[src/rtl/ahb_pkg.sv]
// Shared AHB-Lite encodings and widths for the N5 bus fabric.
package ahb_pkg;

  localparam int AHB_AW = 32;
  localparam int AHB_DW = 32;

  localparam logic [1:0] HTRANS_IDLE   = 2'b00;
  localparam logic [1:0] HTRANS_BUSY   = 2'b01;
  localparam logic [1:0] HTRANS_NONSEQ = 2'b10;
  localparam logic [1:0] HTRANS_SEQ    = 2'b11;

  localparam logic [2:0] HSIZE_BYTE = 3'b000;
  localparam logic [2:0] HSIZE_HALF = 3'b001;
  localparam logic [2:0] HSIZE_WORD = 3'b010;

  localparam logic [2:0] HBURST_SINGLE = 3'b000;

  localparam logic [1:0] HRESP_OKAY  = 2'b00;
  localparam logic [1:0] HRESP_ERROR = 2'b01;

endpackage

[src/rtl/ahb_lite_master_if.sv]
// Command/response stream plus AHB-Lite bus signals seen by the initiator.
interface ahb_lite_master_if;
  import ahb_pkg::*;

  logic              cmd_valid;
  logic              cmd_ready;
  logic [AHB_AW-1:0] cmd_addr;
  logic              cmd_write;
  logic [2:0]        cmd_size;
  logic [AHB_DW-1:0] cmd_wdata;

  logic              rsp_valid;
  logic [AHB_DW-1:0] rsp_rdata;
  logic              rsp_err;
  logic              rsp_cancel;
  logic              busy;

  logic [AHB_AW-1:0] HADDR;
  logic [1:0]        HTRANS;
  logic              HWRITE;
  logic [2:0]        HSIZE;
  logic [2:0]        HBURST;
  logic [3:0]        HPROT;
  logic [AHB_DW-1:0] HWDATA;
  logic              HREADY;
  logic [1:0]        HRESP;
  logic [AHB_DW-1:0] HRDATA;

  modport master (
    input  cmd_valid, cmd_addr, cmd_write, cmd_size, cmd_wdata,
    input  HREADY, HRESP, HRDATA,
    output cmd_ready, rsp_valid, rsp_rdata, rsp_err, rsp_cancel, busy,
    output HADDR, HTRANS, HWRITE, HSIZE, HBURST, HPROT, HWDATA
  );

  modport slave (
    output cmd_valid, cmd_addr, cmd_write, cmd_size, cmd_wdata,
    output HREADY, HRESP, HRDATA,
    input  cmd_ready, rsp_valid, rsp_rdata, rsp_err, rsp_cancel, busy,
    input  HADDR, HTRANS, HWRITE, HSIZE, HBURST, HPROT, HWDATA
  );

endinterface

[src/rtl/ahb_lite_master.sv]
// Pipelined single-transfer AHB-Lite initiator: one command in address phase
// overlapping one in data phase, responses returned in order.
module ahb_lite_master
  import ahb_pkg::*;
#(
  parameter logic [3:0] HPROT_VAL = 4'b0011
) (
  input logic               HCLK,
  input logic               HRESETn,
  ahb_lite_master_if.master bus
);

  logic              dph_valid;
  logic              dph_write;
  logic              cancel_pending;
  logic [AHB_DW-1:0] wdata_hold;
  logic              addr_nonseq;
  logic              err_cycle1;
  logic              accept;
  logic              dph_done;

  assign addr_nonseq   = (bus.HTRANS == HTRANS_NONSEQ);
  assign err_cycle1    = dph_valid & bus.HRESP[0] & ~bus.HREADY;
  assign dph_done      = dph_valid & bus.HREADY;
  assign bus.cmd_ready = bus.HREADY & ~err_cycle1 & ~cancel_pending;
  assign accept        = bus.cmd_valid & bus.cmd_ready;
  assign bus.busy      = addr_nonseq | dph_valid | cancel_pending;
  assign bus.HBURST    = HBURST_SINGLE;
  assign bus.HPROT     = HPROT_VAL;

  // The first ERROR cycle withdraws a pending NONSEQ so it never reaches the bus.
  always_ff @(posedge HCLK) begin
    if (!HRESETn) begin
      bus.HTRANS <= HTRANS_IDLE;
      bus.HADDR  <= '0;
      bus.HWRITE <= 1'b0;
      bus.HSIZE  <= HSIZE_WORD;
      wdata_hold <= '0;
    end else if (accept) begin
      bus.HTRANS <= HTRANS_NONSEQ;
      bus.HADDR  <= bus.cmd_addr;
      bus.HWRITE <= bus.cmd_write;
      bus.HSIZE  <= bus.cmd_size;
      wdata_hold <= bus.cmd_wdata;
    end else if (bus.HREADY || err_cycle1) begin
      bus.HTRANS <= HTRANS_IDLE;
    end
  end

  always_ff @(posedge HCLK) begin
    if (!HRESETn) begin
      dph_valid  <= 1'b0;
      dph_write  <= 1'b0;
      bus.HWDATA <= '0;
    end else if (bus.HREADY) begin
      dph_valid <= addr_nonseq;
      if (addr_nonseq) begin
        dph_write  <= bus.HWRITE;
        bus.HWDATA <= wdata_hold;
      end
    end
  end

  // The dropped command answers right after the erroring transfer's response.
  always_ff @(posedge HCLK) begin
    if (!HRESETn) begin
      cancel_pending <= 1'b0;
    end else if (err_cycle1 && addr_nonseq) begin
      cancel_pending <= 1'b1;
    end else if (cancel_pending && !dph_done) begin
      cancel_pending <= 1'b0;
    end
  end

  always_ff @(posedge HCLK) begin
    if (!HRESETn) begin
      bus.rsp_valid  <= 1'b0;
      bus.rsp_rdata  <= '0;
      bus.rsp_err    <= 1'b0;
      bus.rsp_cancel <= 1'b0;
    end else begin
      bus.rsp_valid  <= 1'b0;
      bus.rsp_rdata  <= '0;
      bus.rsp_err    <= 1'b0;
      bus.rsp_cancel <= 1'b0;
      if (dph_done) begin
        bus.rsp_valid <= 1'b1;
        bus.rsp_err   <= bus.HRESP[0];
        bus.rsp_rdata <= (!dph_write && !bus.HRESP[0]) ? bus.HRDATA : '0;
      end else if (cancel_pending) begin
        bus.rsp_valid  <= 1'b1;
        bus.rsp_err    <= 1'b1;
        bus.rsp_cancel <= 1'b1;
      end
    end
  end

endmodule

[src/flat_wrapper.sv]
// flat-port wrapper written by rule: the top's interface ports become plain ports
module ahb_lite_master_flat import ahb_pkg::*;
#(
  parameter logic [3:0] HPROT_VAL = 4'b0011
)
  (HCLK, HRESETn, bus_cmd_valid, bus_cmd_addr, bus_cmd_write, bus_cmd_size, bus_cmd_wdata, bus_HREADY, bus_HRESP, bus_HRDATA, bus_cmd_ready, bus_rsp_valid, bus_rsp_rdata, bus_rsp_err, bus_rsp_cancel, bus_busy, bus_HADDR, bus_HTRANS, bus_HWRITE, bus_HSIZE, bus_HBURST, bus_HPROT, bus_HWDATA);
  ahb_lite_master_if bus_i ();
  input logic HCLK;
  input logic HRESETn;
  input wire logic [$bits(bus_i.cmd_valid)-1:0] bus_cmd_valid;
  input wire logic [$bits(bus_i.cmd_addr)-1:0] bus_cmd_addr;
  input wire logic [$bits(bus_i.cmd_write)-1:0] bus_cmd_write;
  input wire logic [$bits(bus_i.cmd_size)-1:0] bus_cmd_size;
  input wire logic [$bits(bus_i.cmd_wdata)-1:0] bus_cmd_wdata;
  input wire logic [$bits(bus_i.HREADY)-1:0] bus_HREADY;
  input wire logic [$bits(bus_i.HRESP)-1:0] bus_HRESP;
  input wire logic [$bits(bus_i.HRDATA)-1:0] bus_HRDATA;
  output wire logic [$bits(bus_i.cmd_ready)-1:0] bus_cmd_ready;
  output wire logic [$bits(bus_i.rsp_valid)-1:0] bus_rsp_valid;
  output wire logic [$bits(bus_i.rsp_rdata)-1:0] bus_rsp_rdata;
  output wire logic [$bits(bus_i.rsp_err)-1:0] bus_rsp_err;
  output wire logic [$bits(bus_i.rsp_cancel)-1:0] bus_rsp_cancel;
  output wire logic [$bits(bus_i.busy)-1:0] bus_busy;
  output wire logic [$bits(bus_i.HADDR)-1:0] bus_HADDR;
  output wire logic [$bits(bus_i.HTRANS)-1:0] bus_HTRANS;
  output wire logic [$bits(bus_i.HWRITE)-1:0] bus_HWRITE;
  output wire logic [$bits(bus_i.HSIZE)-1:0] bus_HSIZE;
  output wire logic [$bits(bus_i.HBURST)-1:0] bus_HBURST;
  output wire logic [$bits(bus_i.HPROT)-1:0] bus_HPROT;
  output wire logic [$bits(bus_i.HWDATA)-1:0] bus_HWDATA;
  assign bus_i.cmd_valid = bus_cmd_valid;
  assign bus_i.cmd_addr = bus_cmd_addr;
  assign bus_i.cmd_write = bus_cmd_write;
  assign bus_i.cmd_size = bus_cmd_size;
  assign bus_i.cmd_wdata = bus_cmd_wdata;
  assign bus_i.HREADY = bus_HREADY;
  assign bus_i.HRESP = bus_HRESP;
  assign bus_i.HRDATA = bus_HRDATA;
  assign bus_cmd_ready = bus_i.cmd_ready;
  assign bus_rsp_valid = bus_i.rsp_valid;
  assign bus_rsp_rdata = bus_i.rsp_rdata;
  assign bus_rsp_err = bus_i.rsp_err;
  assign bus_rsp_cancel = bus_i.rsp_cancel;
  assign bus_busy = bus_i.busy;
  assign bus_HADDR = bus_i.HADDR;
  assign bus_HTRANS = bus_i.HTRANS;
  assign bus_HWRITE = bus_i.HWRITE;
  assign bus_HSIZE = bus_i.HSIZE;
  assign bus_HBURST = bus_i.HBURST;
  assign bus_HPROT = bus_i.HPROT;
  assign bus_HWDATA = bus_i.HWDATA;
  ahb_lite_master #(.HPROT_VAL(HPROT_VAL)) u_core (.HCLK(HCLK), .HRESETn(HRESETn), .bus(bus_i));
endmodule
[config.mk]
export PLATFORM = asap7
export DESIGN_NAME = ahb_lite_master_flat
export DESIGN_NICKNAME = d
export VERILOG_FILES = /design/src/rtl/ahb_pkg.sv /design/src/rtl/ahb_lite_master_if.sv /design/src/rtl/ahb_lite_master.sv /design/src/flat_wrapper.sv
export SDC_FILE = /design/constraint.sdc
export NUM_CORES = 1
export LEC_CHECK = 0
export BUFFER_PORTS_ARGS = -buffer_cell BUFx2_ASAP7_75t_R
export CAP_MARGIN = 20
export CORE_MARGIN = 1.2
export CORE_UTILIZATION = 40
export CORNER = WC
export CTS_CLUSTER_SIZE = 30
export DETAILED_ROUTE_END_ITERATION = 7
export PLACE_DENSITY_LB_ADDON = 0.2
export SYNTH_ARGS = -nofsm -noshare
export SYNTH_HDL_FRONTEND = slang
export SYNTH_SLANG_ARGS = --single-unit
[constraint.sdc]
# times in ps, capacitances in fF
create_clock -name HCLK -period 307 [get_ports HCLK]
set_input_delay 30.7 -clock HCLK [delete_from_list [all_inputs] [get_ports HCLK]]
set_output_delay 30.7 -clock HCLK [all_outputs]
set_load 2 [all_outputs]
Word level (Yosys, flattened, before mapping). Cells that the tools add are included.

Register bits: 139. Output and inout port bits: 114. Word-level logic and storage cells: 44.

Multiplexer cells: 7. Bitwise logic cells: 12. Reduce and logical (&&, ||, !) cells: 12.

Operators with widths (number): 1-bit AND (6); 1-bit 2-to-1 mux (5); 2-bit 2-to-1 mux (2); 1-bit NOT (4); 2-bit nonzero test (2); 1-bit logical AND (3); 1-bit logical NOT (3); 3-bit AND reduction (1); 1-bit bitwise OR (2); 2-bit AND reduction (1); 2-bit OR reduction (1); 1-bit logical OR (1).

Logic depth before layout (Yosys ltp). Gate-level depths: netlist of the first run.

Depth in word-level cells: 7. Gate-level depth with buffers: 7. Depth with buffers taken out: 3.

Worst setup path before layout of the first run. Ideal clock, no wire load.

Path kind: register to register. Start point: register u_core.cancel_pending. End point: register, netlist name u_core.bus.HADDR[10]. Arrival time: 311.1 ps. Required time: 279.7 ps. Slack: -31.4 ps. Stages on the path, launching flop included: 6. Path buffers: 3. Clock period less this slack: 338.4 ps. Cell sequence: DFFHQNx1 > AND3x1 > BUFx3 > BUFx3 > OA211x2 > BUFx3.

Cells in the longest elaborated chain, start to end: 3.

RTL lines: start: declaration (RTL line ahb_lite_master.sv:15) `logic cancel_pending;`; start signal: assignment (RTL line ahb_lite_master.sv:67) `cancel_pending <= 1'b0;`; start signal: assignment (RTL line ahb_lite_master.sv:69) `cancel_pending <= 1'b1;`; start signal: assignment (RTL line ahb_lite_master.sv:71) `cancel_pending <= 1'b0;`; 1-bit NOT (RTL line ahb_lite_master.sv:25) `assign bus.cmd_ready = bus.HREADY & ~err_cycle1 & ~cancel_pending;`; 1-bit AND (RTL line ahb_lite_master.sv:25); 1-bit AND (RTL line ahb_lite_master.sv:26) `assign accept = bus.cmd_valid & bus.cmd_ready;`.

No other way between the ends. A chain may end at the register's enable or synchronous reset.

Worst setup path in the final report of the first run.
Start point: register, netlist name u_core.bus.HTRANS[1]. End point: output bus_busy.

Cells in the longest elaborated chain, start to end: 2.

RTL lines: 1-bit bitwise OR (2 in a row) (RTL line ahb_lite_master.sv:27) `assign bus.busy = addr_nonseq | dph_valid | cancel_pending;`; end: declaration (RTL line flat_wrapper.sv:23) `output wire logic [$bits(bus_i.busy)-1:0] bus_busy;`.

No other way between the ends.

==> results of run 1 <==
==> cell usage in the layout (no fill, tap or decap) <==
| cell | n |
|---|---|
| INVx1 | 139 |
| DFFHQNx1 | 138 |
| BUFx4 | 1 |
| INVx5 | 5 |
| AO22x1 | 1 |
| AND2x2 | 36 |
| OAI21x1 | 1 |
| NAND3x2 | 1 |
| TIELOx1 | 6 |
| BUFx12f | 2 |
| CKINVDCx5p33 | 1 |
| NOR2x1 | 3 |
| AND3x4 | 1 |
| BUFx3 | 12 |
| BUFx2 | 384 |
| INVx2 | 3 |
| OA21x2 | 4 |
| BUFx4f | 3 |
| AND3x1 | 4 |
| AND5x1 | 1 |
| BUFx10 | 17 |
| OR2x2 | 67 |
| OA211x2 | 101 |
| TIEHIx1 | 2 |
| INVx3 | 7 |
| BUFx6f | 15 |
| OR3x1 | 34 |
| DFFHQNx2 | 1 |
==> tightest hold or removal path, delay by kind of cell <==
kind | cells | cell delay, ps
and+or+nand+nor | 1 | 24
AOI/OAI and AO/OA | 1 | 32
buffers and inverters | 2 | 41
==> worst paths after layout <==
| kind | end | cells past startpoint |
|---|---|---|
| setup / recovery | bus_busy | 4 |
| hold / removal | u_core.wdata_hold[7]$_SDFFE_PN0P_ | 4 |
| setup reg to reg | u_core.bus.HADDR[12]$_SDFFE_PN0P_ | 6 |
| hold reg to reg | u_core.cancel_pending$_SDFFE_PN0P_ | 2 |
==> final cells by class <==
class / count / area share, %
Clock buffer: 18 / 3.16
Clock inverter: 13 / 1.19
Inverter: 142 / 5.54
Multi-Input combinational cell: 254 / 22.7
Sequential cell: 139 / 35.9
Tap cell: 106 / 2.74
Tie cell: 8 / 0.310
Timing Repair Buffer: 416 / 28.4
==> report_power, final <==
| group | leakage [nW] | internal (mW) | switching, mW |
|---|---|---|---|
| sequential | 370 | 0.446 | 0.00499 |
| clock | 91.9 | 0.207 | 0.174 |
| combinational | 1090 | 0.0834 | 0.0593 |
==> per-stage QoR <==
stage	power (mW)	instances	hold WS [ps]	worst slack, ps
after CTS	0.978	1084	5.35	-46.8
after global routing	1.01	1096	1.27	-58.7
after detailed placement	0.573	879	67.8	3.20
after global placement	0.572	879	67.5	6.48
after floorplan	0.555	693	41.6	-20.6
final	0.976	1096	7.95	-42.8
==> state kept, by name (all words and copies together), names as in the netlist <==
register / cells
u_core.bus.rsp_valid: 1
u_core.cancel_pending: 1
u_core.bus.HWDATA: 32
u_core.bus.rsp_err: 1
u_core.bus.HWRITE: 1
u_core.wdata_hold: 32
u_core.dph_valid: 1
u_core.bus.HSIZE: 3
u_core.dph_write: 1
u_core.bus.HADDR: 32
u_core.bus.HTRANS: 1
u_core.bus.rsp_rdata: 32
u_core.bus.rsp_cancel: 1
==> logic make-up after synthesis <==
logic type	Yosys count	synth area share, %
DFF	139	48.3
other	2	0.104
buffers and inverters	292	21.2
and+or+nand+nor	147	15.6
AOI/OAI and AO/OA	107	14.8
==> metal layers <==
layer  up-vias  share of wire, %
M2        3315                38
M5           0               6.1
M4         130                10
M7           -                 0
M3         412                46
M1        2602                 -
M6           0                 0
==> what timing repair did <==
action / in CTS / in global routing
gates resized for setup: 9 / 23
endpoints found under the hold margin: 103 / 0
cloned: 0 / 6
setup endpoints to repair: 3 / 102
setup buffers: 4 / 6
pin swaps: 0 / 1
hold buffers: 170 / 0
==> PnR_summary.wiki, run 1 <==
{| class="wikitable"
! Metric !! Value
|-
| Vias || 6459
|-
| Required @ worst endpoint || 276 ps
|-
| Cell types with the highest counts after synthesis || INVx1, DFFHQNx1, BUFx2, OA211x2, OR2x2
|-
| Static Leak || 1550 nW
|-
| Maximum number of pins on one net before global-route repair || 77
|-
| Total setup violations reported at the end of the flow || 65
|-
| Layer with the highest usage || M2
|-
| Wl on M2 || 758 um
|-
| Cell chosen for the clock root || BUFx4
|-
| Clock-pin slew on the worst setup and hold paths || 25 ps
|-
| Slack of the worst reg-to-reg path || -27 ps
|-
| Most area-consuming cells after synthesis || DFFHQNx1, OA211x2, BUFx2
|-
| Core Rows || 53
|-
| Worst-path cell with the longest stage delay || DFFHQNx2
|-
| Share of synthesized area occupied by flip-flops and latches || 48.3%
|-
| Via count of the first global-routing pass || 6434
|-
| Worst hold start || bus_cmd_wdata[7]
|-
| Total Neg Setup Slack || -1373 ps
|-
| Routed WL per cell || 1.81 um
|-
| Placeable core region || 206 um2
|-
| Worst clock skew || 7.90 ps
|-
| Critical Path Fanout Max || 2
|-
| Pin slew with the least headroom to its limit || 143 ps
|-
| Post-route antenna net violation count || 0
|-
| Number of buffer and inverter instances along the worst setup path || 3
|-
| Count of different cell masters after synthesis || 19
|-
| Top cell family by delay on the critical path || flip-flops
|-
| Global-route wire length before repair || 3060 um
|-
| Final Cycle Share || 114%
|-
| Number of buffers created by CTS || 17
|-
| Slew Viols, Final || 0
|-
| Global router's overall resource usage || 8.37%
|-
| Crit Path Category || reg2out
|-
| M4 usage in global routing || 3.51%
|-
| Status || finished, violations left
|-
| Starting DRC count in detailed routing || 48
|-
| Total Wirelength || 1990 um
|-
| CP cell instances || BUFx6f > AND3x1 > INVx1 > BUFx3
|-
| Commonest register cell after synthesis || DFFHQNx1
|-
| M3 GRT Util || 16.5%
|-
| Y dimension of the die || 16.9 um
|-
| Final estimated routing congestion in global placement || 0.525
|-
| Max IR drop VDD || 3.04 mV
|-
| Relative slew slack || 55.4%
|-
| Critical R2R Launch || u_core.cancel_pending$_SDFFE_PN0P_
|-
| Min setup slack post-route || -42.8 ps
|-
| Setup repair after global routing missed its margin || yes
|-
| Number of sinks handled by clock tree synthesis || 139
|-
| Largest area contributor in the netlist || DFFHQNx1
|-
| Hold Vio Cnt, Final || 0
|-
| Max-cap violations || 0
|-
| Path class of the lowest-slack min-delay path || in2reg
|-
| Area used by sequential logic in the layout || 40.5 um2
|-
| Post-Synthesis Mean Instance Area || 0.122 um2
|-
| Boundary pin count || 220
|-
| Clock period minus final worst setup slack || 350 ps
|-
| Critical path data arrival time || 319 ps
|-
| Maximum number of buffers from clock root to sink || 2
|-
| Share of layout cells above drive strength 1 || 66.8%
|-
| Relative area change from synthesis to final layout || 34.6%
|-
| Achievable frequency || 2860 MHz
|-
| Power density over the cells || 8650 mW/mm2
|-
| Floorplan die width || 16.9 um
|-
| Initial core utilization || 40.7%
|-
| Portion of synthesized cell area occupied by the leading cell type || 48.3%
|-
| M3 Routed Length || 908 um
|-
| Share of async-settable or async-resettable flops after synthesis || 0%
|-
| First-pass iteration count of the detailed router || 2
|-
| Final Util || 54.7%
|-
| Slowest stage delay, CP || 96 ps
|-
| DRC violation count after routing || 0
|-
| Overflow left after global routing || 0
|-
| Detailed-route vias per instance || 5.89
|-
| Port Buffer Count || 210
|-
| Synth warn || 1
|-
| Most frequent cell after synthesis || INVx1
|-
| Insertion delay of the later-clocked pin in the worst-skew pair || 123 ps
|-
| H-tree levels || 4
|-
| Worst setup path startpoint || u_core.bus.HTRANS[1]$_SDFFE_PN0P_
|-
| M2 global-route usage || 17.6%
|-
| Antenna diode count || 0
|-
| Standard cell area after detailed placement || 93.2 um2
|-
| FILL cells || 1038
|-
| Count of state elements after synthesis || 139
|-
| Die Footprint || 285 um2
|-
| Post-layout nets || 1084
|-
| Cell area after synthesis || 83.9 um2
|-
| Area occupied by multi-input gates || 25.6 um2
|-
| Launching element type of the critical path || flip-flop
|-
| Crit end category || primary output
|-
| Routed length on M4 || 198 um
|-
| Final std cell area, no fill || 113 um2
|-
| CTS tree || done
|-
| Number of instances in the synthesized netlist || 687
|-
| Violated checks || negative setup slack
|-
| Post-DP HPWL || 1300 um
|}
No activity file was read; power rests on OpenSTA's default activity.
==> run 2: changes to the inputs <==
- CTS_BUF_LIST: default -> BUFx4_ASAP7_75t_R
- clock period: 307 -> 410 ps (I/O delays scaled with it)
==> run 2 against run 1 <==
  * The flow now finishes without violations
  * Largest power group unchanged
  * Via count shrank 5.4%
  * Combinational power shrank 33%
  * Setup slack gained 63 ps
  * Die area is the same
  * Hold slack is essentially flat
  * Largest cell class unchanged
  * Power shrank 34%
  * Sequential cell count is the same
  * First-iteration DRC count grew 140%
  * Routed wire length shrank 6.3%
  * Clock skew is essentially flat
  * Clock-buffer cell count shrank 1
==> PnR_summary.wiki, run 2 (same netlist as run 1, synthesis figures left out) <==
{| class="wikitable"
! Metric !! Value
|-
| Achievable frequency || 2560 MHz
|-
| Wl on M2 || 669 um (-12%)
|-
| Portion of total power attributed to combinational logic || 14.9% (+0.2 points)
|-
| Floorplan die width || 16.9 um (unchanged)
|-
| Final Cycle Share || 95.1%
|-
| Maximum number of pins on one net before global-route repair || 51 (-34%)
|-
| Y dimension of the die || 16.9 um (unchanged)
|-
| Total setup violations reported at the end of the flow || 0 (-100%)
|-
| Die Footprint || 285 um2 (unchanged)
|-
| Commonest non-fill, non-tap cells in the layout || BUFx2, INVx1, DFFHQNx1
|-
| Port Buffer Count || 210 (unchanged)
|-
| Core Rows || 53 (unchanged)
|-
| Post-layout nets || 1028 (-5.2%)
|-
| Max-cap violations || 0 (unchanged)
|-
| Setup repair after global routing missed its margin || no
|-
| Required @ worst endpoint || 369 ps (+93 ps)
|-
| First-pass iteration count of the detailed router || 4 (+2)
|-
| Share of power burned in registers || 51.8% (+5.5 points)
|-
| Routed length on M4 || 183 um (-7.6%)
|-
| Global-route wire length before repair || 2810 um (-8.0%)
|-
| Crit end category || primary output
|-
| M3 Routed Length || 878 um (-3.3%)
|-
| Boundary pin count || 220 (unchanged)
|-
| Most common cell after layout, fill and taps aside || BUFx2
|-
| FILL cells || 1055 (+1.6%)
|-
| Detailed-route vias per instance || 5.87 (-0.41%)
|-
| Total Wirelength || 1860 um (-6.3%)
|-
| Post-route antenna net violation count || 0 (unchanged)
|-
| Hold Vio Cnt, Final || 0 (unchanged)
|-
| Insertion delay of the later-clocked pin in the worst-skew pair || 111 ps (-12 ps)
|-
| Relative slew slack || 36.0% (-19 points)
|-
| Crit Path Category || reg2out
|-
| Starting DRC count in detailed routing || 114 (+140%)
|-
| Number of sinks handled by clock tree synthesis || 139 (unchanged)
|-
| Area occupied by multi-input gates || 25.5 um2 (-0.45%)
|-
| Clock-pin slew on the worst setup and hold paths || 41 ps (+16 ps)
|-
| Switching share of power || 28.2% (+3.8 points)
|-
| Post-DP HPWL || 1250 um (-3.3%)
|-
| Overflow left after global routing || 0 (unchanged)
|-
| Static Leak || 1410 nW (-9.3%)
|-
| Max IR drop VDD || 2.21 mV (-27%)
|-
| Min setup slack post-route || 20.1 ps (+62.9 ps)
|-
| Routed WL per cell || 1.79 um (-1.3%)
|-
| Number of buffers created by CTS || 17 (unchanged)
|-
| Via count of the first global-routing pass || 5919 (-8.0%)
|-
| CTS tree || done
|-
| Final estimated routing congestion in global placement || 0.529 (+0.80%)
|-
| Portion of total power attributed to the clock network || 33.3% (-5.7 points)
|-
| Pin slew with the least headroom to its limit || 205 ps (+62.2 ps)
|-
| Slew Viols, Final || 0 (unchanged)
|-
| Antenna diode count || 0 (unchanged)
|-
| Share of layout cells above drive strength 1 || 64.6% (-2.2 points)
|-
| Maximum number of buffers from clock root to sink || 2 (unchanged)
|-
| Area used by sequential logic in the layout || 40.5 um2 (unchanged)
|-
| Worst clock skew || 7.92 ps (+0.0132 ps)
|-
| Pre-CTS WS || 53.5 ps (+50.3 ps)
|-
| Cell chosen for the clock root || BUFx4
|-
| DRC violation count after routing || 0 (unchanged)
|-
| Global router's overall resource usage || 7.69% (-0.68 points)
|-
| Initial core utilization || 40.7% (unchanged)
|-
| Clock period minus final worst setup slack || 390 ps
|-
| Vias || 6110 (-5.4%)
|-
| Critical path data arrival time || 349 ps (+30 ps)
|-
| Relative area change from synthesis to final layout || 27.4%
|-
| Placeable core region || 206 um2 (unchanged)
|-
| Net switching component of the power || 0.182 mW (-23%)
|-
| Critical Path Fanout Max || 35 (+33)
|-
| Path class of the lowest-slack min-delay path || in2reg
|-
| H-tree levels || 4 (unchanged)
|-
| Power density over the cells || 6060 mW/mm2 (-30%)
|-
| Launching element type of the critical path || flip-flop
|-
| Status || completed
|-
| Internal cell power || 0.464 mW (-37%)
|-
| Total Neg Setup Slack || 0 ps (+1373 ps)
|-
| Slack of the worst reg-to-reg path || 37 ps (+64 ps)
|}
==> run 2: changes by cell type in the layout (fill, tap and decap cells not counted), sizes merged <==
cell / delta
BUF: -57
INV: -3
CKINVDC: +5
==> run 2: final cells by class <==
cell class                 count  share of cell area [%]
tie                            8                   0.327
multi-input combinational    254                    23.9
timing repair buffer         360                    24.9
clock inverter                15                    2.65
sequential                   139                    37.9
tap                          106                    2.89
clock buffer                  17                    1.62
inverter                     142                    5.84
==> run 2: worst paths after layout <==
path                                startpoint                                end  cells after the start
max reg2reg  u_core.bus.HTRANS[1]$_SDFFE_PN0P_  u_core.bus.HWDATA[7]$_SDFFE_PN0P_                      4
max          u_core.bus.HTRANS[1]$_SDFFE_PN0P_                           bus_busy                      4
min                                 bus_HREADY      u_core.dph_valid$_SDFFE_PN0P_                      3
min reg2reg   u_core.bus.HSIZE[1]$_SDFFE_PN1P_   u_core.bus.HSIZE[1]$_SDFFE_PN1P_                      2
==> run 2: worst max-delay path, stage by stage, from the launching register on <==
cell	delay (ps)
DFFHQNx2	100
BUFx12f	45
AND3x1	42
INVx1	15
BUFx2	34
==> run 2: timing repair <==
item,4_1_cts,5_1_grt
hold buffers,70,71
setup endpoints to repair,1,1
setup buffers,0,1
resized for setup,5,1
cloned,0,0
endpoints found under the hold margin,38,71
==> run 2: per-layer routing <==
metal	vias to the layer above	global-route usage [%]
M5	4	3.27
M2	3093	15.0
M7	-	0
M3	370	15.2
M4	152	4.26
M6	0	0
M1	2491	-
==> run 2: power groups by stage <==
stage          registers (mW)  logic (mW)  clock network (mW)
2_1_floorplan           0.348      0.0672                   0
3_5_place_dp            0.349      0.0786                   0
6_report                0.335      0.0966               0.216
5_1_grt                 0.336       0.102               0.231
4_1_cts                 0.335      0.0878               0.220
3_3_place_gp            0.349      0.0781                   0
==> run 2: metrics by stage <==
stage          hold WS [ps]  cell area (um2)  util [%]  std cells  total power, mW
5_1_grt              0.0975              107      51.8       1041            0.669
3_3_place_gp           77.8             91.8      44.5        867            0.427
2_1_floorplan          51.9             84.2         -        693            0.415
6_report               8.00              107      51.8       1041            0.648
4_1_cts               0.509              102      49.2        969            0.643
3_5_place_dp           78.2             91.8      44.5        867            0.427
==> run 3: changes to the inputs <==
- CORE_ASPECT_RATIO: default -> 1.1
==> run 3 against run 2 <==
  * Cell count rose by 1.7%
  * Sequential cell count did not move
  * Clock-buffer cell count did not move
  * Sequential share of layout area fell by 0.44 points
  * Global-route usage fell by 0.14 points
  * Design area rose by 1.2%
  * Non-clock buffer count rose by 14
  * Sequential power barely moved
  * Combinational power rose by 2%
  * Setup slack improved by 5.0 ps
  * Maximum frequency rose by 1.3%
  * First-iteration DRC count fell by 24%
==> PnR_summary.wiki, run 3 (same netlist as run 1, synthesis figures left out) <==
{| class="wikitable"
! Metric !! Value
|-
| Overflow left after global routing || 0 (unchanged)
|-
| Pin slew with the least headroom to its limit || 183 ps (-21.9 ps)
|-
| Final Cycle Share || 93.9% (-1.2 points)
|-
| Number of buffer and inverter instances along the worst setup path || 3 (unchanged)
|-
| Required @ worst endpoint || 369 ps (about the same)
|-
| Maximum number of pins on one net before global-route repair || 81 (+59%)
|-
| Launching element type of the critical path || flip-flop
|-
| Total Neg Setup Slack || 0 ps (unchanged)
|-
| Path class of the lowest-slack min-delay path || in2reg
|-
| CTS tree || done
|-
| Post-layout nets || 1042 (+1.4%)
|-
| Starting DRC count in detailed routing || 87 (-24%)
|-
| Critical Path Fanout Max || 25 (-29%)
|-
| Placeable core region || 204 um2 (-1.3%)
|-
| Crit end category || primary output
|-
| Final estimated routing congestion in global placement || 0.544 (+2.8%)
|-
| Commonest non-fill, non-tap cells in the layout || BUFx2, INVx1, DFFHQNx1
|-
| Slowest stage delay, CP || 100 ps (about the same)
|-
| Static Leak || 1430 nW (+1.3%)
|-
| Routed WL per cell || 1.73 um (-3.2%)
|-
| Relative slew slack || 42.8% (+6.8 points)
|-
| Slew Viols, Final || 0 (unchanged)
|-
| Floorplan die width || 16.2 um (-4.0%)
|-
| Power density over the cells || 6000 mW/mm2 (-1.0%)
|-
| Post-route antenna net violation count || 0 (unchanged)
|-
| First-pass iteration count of the detailed router || 4 (unchanged)
|-
| Number of sinks handled by clock tree synthesis || 139 (unchanged)
|-
| Worst clock skew || 7.85 ps (-0.0664 ps)
|-
| Initial core utilization || 41.2% (+0.53 points)
|-
| Boundary pin count || 220 (unchanged)
|-
| H-tree levels || 4 (unchanged)
|-
| Top cell family by delay on the critical path || flip-flops
|-
| Most common cell after layout, fill and taps aside || BUFx2
|-
| Insertion delay of the later-clocked pin in the worst-skew pair || 111 ps (about the same)
|-
| Hold_ws || 8.96 ps (+0.962 ps)
|-
| Number of buffers created by CTS || 17 (unchanged)
|-
| Setup repair after global routing missed its margin || no
|-
| R2R cell count || 4 (unchanged)
|-
| Clock-pin slew on the worst setup and hold paths || 41 ps (about the same)
|-
| Detailed-route vias per instance || 5.74 (-2.2%)
|-
| Status || completed
|-
| Post-DP HPWL || 1230 um (-2.1%)
|-
| Vias || 6079 (-0.51%)
|-
| CP cell instances || BUFx12f > AND3x1 > INVx1 > BUFx2
|-
| Hold Vio Cnt, Final || 0 (unchanged)
|-
| Total Wirelength || 1830 um (-1.5%)
|-
| Cell chosen for the clock root || BUFx4
|-
| Maximum number of buffers from clock root to sink || 2 (unchanged)
|-
| Share of layout cells above drive strength 1 || 65.1% (+0.52 points)
|-
| Port Buffer Count || 210 (unchanged)
|-
| Die Footprint || 285 um2 (about the same)
|-
| Achievable frequency || 2600 MHz (+1.3%)
|-
| Via count of the first global-routing pass || 5815 (-1.8%)
|-
| Total setup violations reported at the end of the flow || 0 (unchanged)
|-
| Worst-path cell with the longest stage delay || DFFHQNx2
|-
| Crit Path Category || reg2out
|-
| Min-Delay Path Depth || 4 (+1)
|-
| Clock period minus final worst setup slack || 385 ps (-4.95 ps)
|-
| Relative area change from synthesis to final layout || 28.9%
|-
| Global router's overall resource usage || 7.55% (-0.14 points)
|-
| DRC violation count after routing || 0 (unchanged)
|-
| Critical path data arrival time || 344 ps (-5 ps)
|-
| Y dimension of the die || 17.6 um (+4.2%)
|-
| Max IR drop VDD || 1.95 mV (-12%)
|-
| Core Rows || 55 (+3.8%)
|-
| Antenna diode count || 0 (unchanged)
|-
| Global-route wire length before repair || 2760 um (-2.0%)
|-
| Stages on the worst setup path || 4 (unchanged)
|-
| Max-cap violations || 0 (unchanged)
|}
-- run 3: changes by cell type in the layout (fill, tap and decap cells not counted), sizes merged --
cell	delta
BUF	+14
-- run 3: stage by stage --
stage | cells | setup slack, ps | instance area, um2 | util [%] | total power, mW
floorplan | 693 | 71.6 | 84.2 | - | 0.415
global placement | 870 | 55.2 | 92.0 | 45.2 | 0.426
detailed placement | 870 | 51.9 | 92.0 | 45.2 | 0.427
CTS | 976 | 10.1 | 102 | 50.0 | 0.642
global route | 1059 | 7.43 | 108 | 53.1 | 0.669
finish | 1059 | 25.0 | 108 | 53.1 | 0.649
-- run 3: metal layers --
| layer | global-route usage [%] | wire length (um) | vias to the layer above |
|---|---|---|---|
| M1 | - | - | 2519 |
| M2 | 15.4 | 698 | 3080 |
| M3 | 14.5 | 839 | 361 |
| M7 | 0 | 0 | - |
| M4 | 4.29 | 199 | 119 |
| M6 | 0 | 0 | 0 |
| M5 | 3.01 | 96 | 0 |
-- run 3: power by group --
part	internal [mW]	switching [mW]	leakage, nW
Sequential	0.331	0.00389	370
Combinational	0.0559	0.0415	999
Clock	0.0781	0.137	55.6
Total	0.465	0.182	1430
-- run 3: worst paths after layout --
check / from / endpoint / slack (ps)
setup / recovery: u_core.bus.HTRANS[1]$_SDFFE_PN0P_ / bus_busy / 25
hold / removal: bus_HRDATA[19] / u_core.bus.rsp_rdata[19]$_SDFF_PN0_ / 9
hold reg to reg: u_core.bus.HSIZE[1]$_SDFFE_PN1P_ / u_core.bus.HSIZE[1]$_SDFFE_PN1P_ / 101
setup reg to reg: u_core.dph_valid$_SDFFE_PN0P_ / u_core.bus.rsp_rdata[14]$_SDFF_PN0_ / 48
-- run 3: cell type report --
| class | count | area (um2) |
|---|---|---|
| clock buffer | 17 | 1.74 |
| clock inverter | 15 | 2.78 |
| fill | 1017 | 95.5 |
| inverter | 142 | 6.24 |
| multi-input combinational | 254 | 25.6 |
| sequential | 139 | 40.5 |
| tap | 110 | 3.21 |
| tie | 8 | 0.350 |
| timing repair buffer | 374 | 27.7 |
-- run 3: tightest hold or removal path: stages --
cell and delay (ps):
BUFx2 23, BUFx2 27, BUFx2 26, AND2x2 28
-- run 3: repair_timing --
item,in CTS,in global routing
setup endpoints to repair,1,1
setup buffers,1,0
gates resized for setup,1,2
endpoints found under the hold margin,41,83
hold buffers,73,83
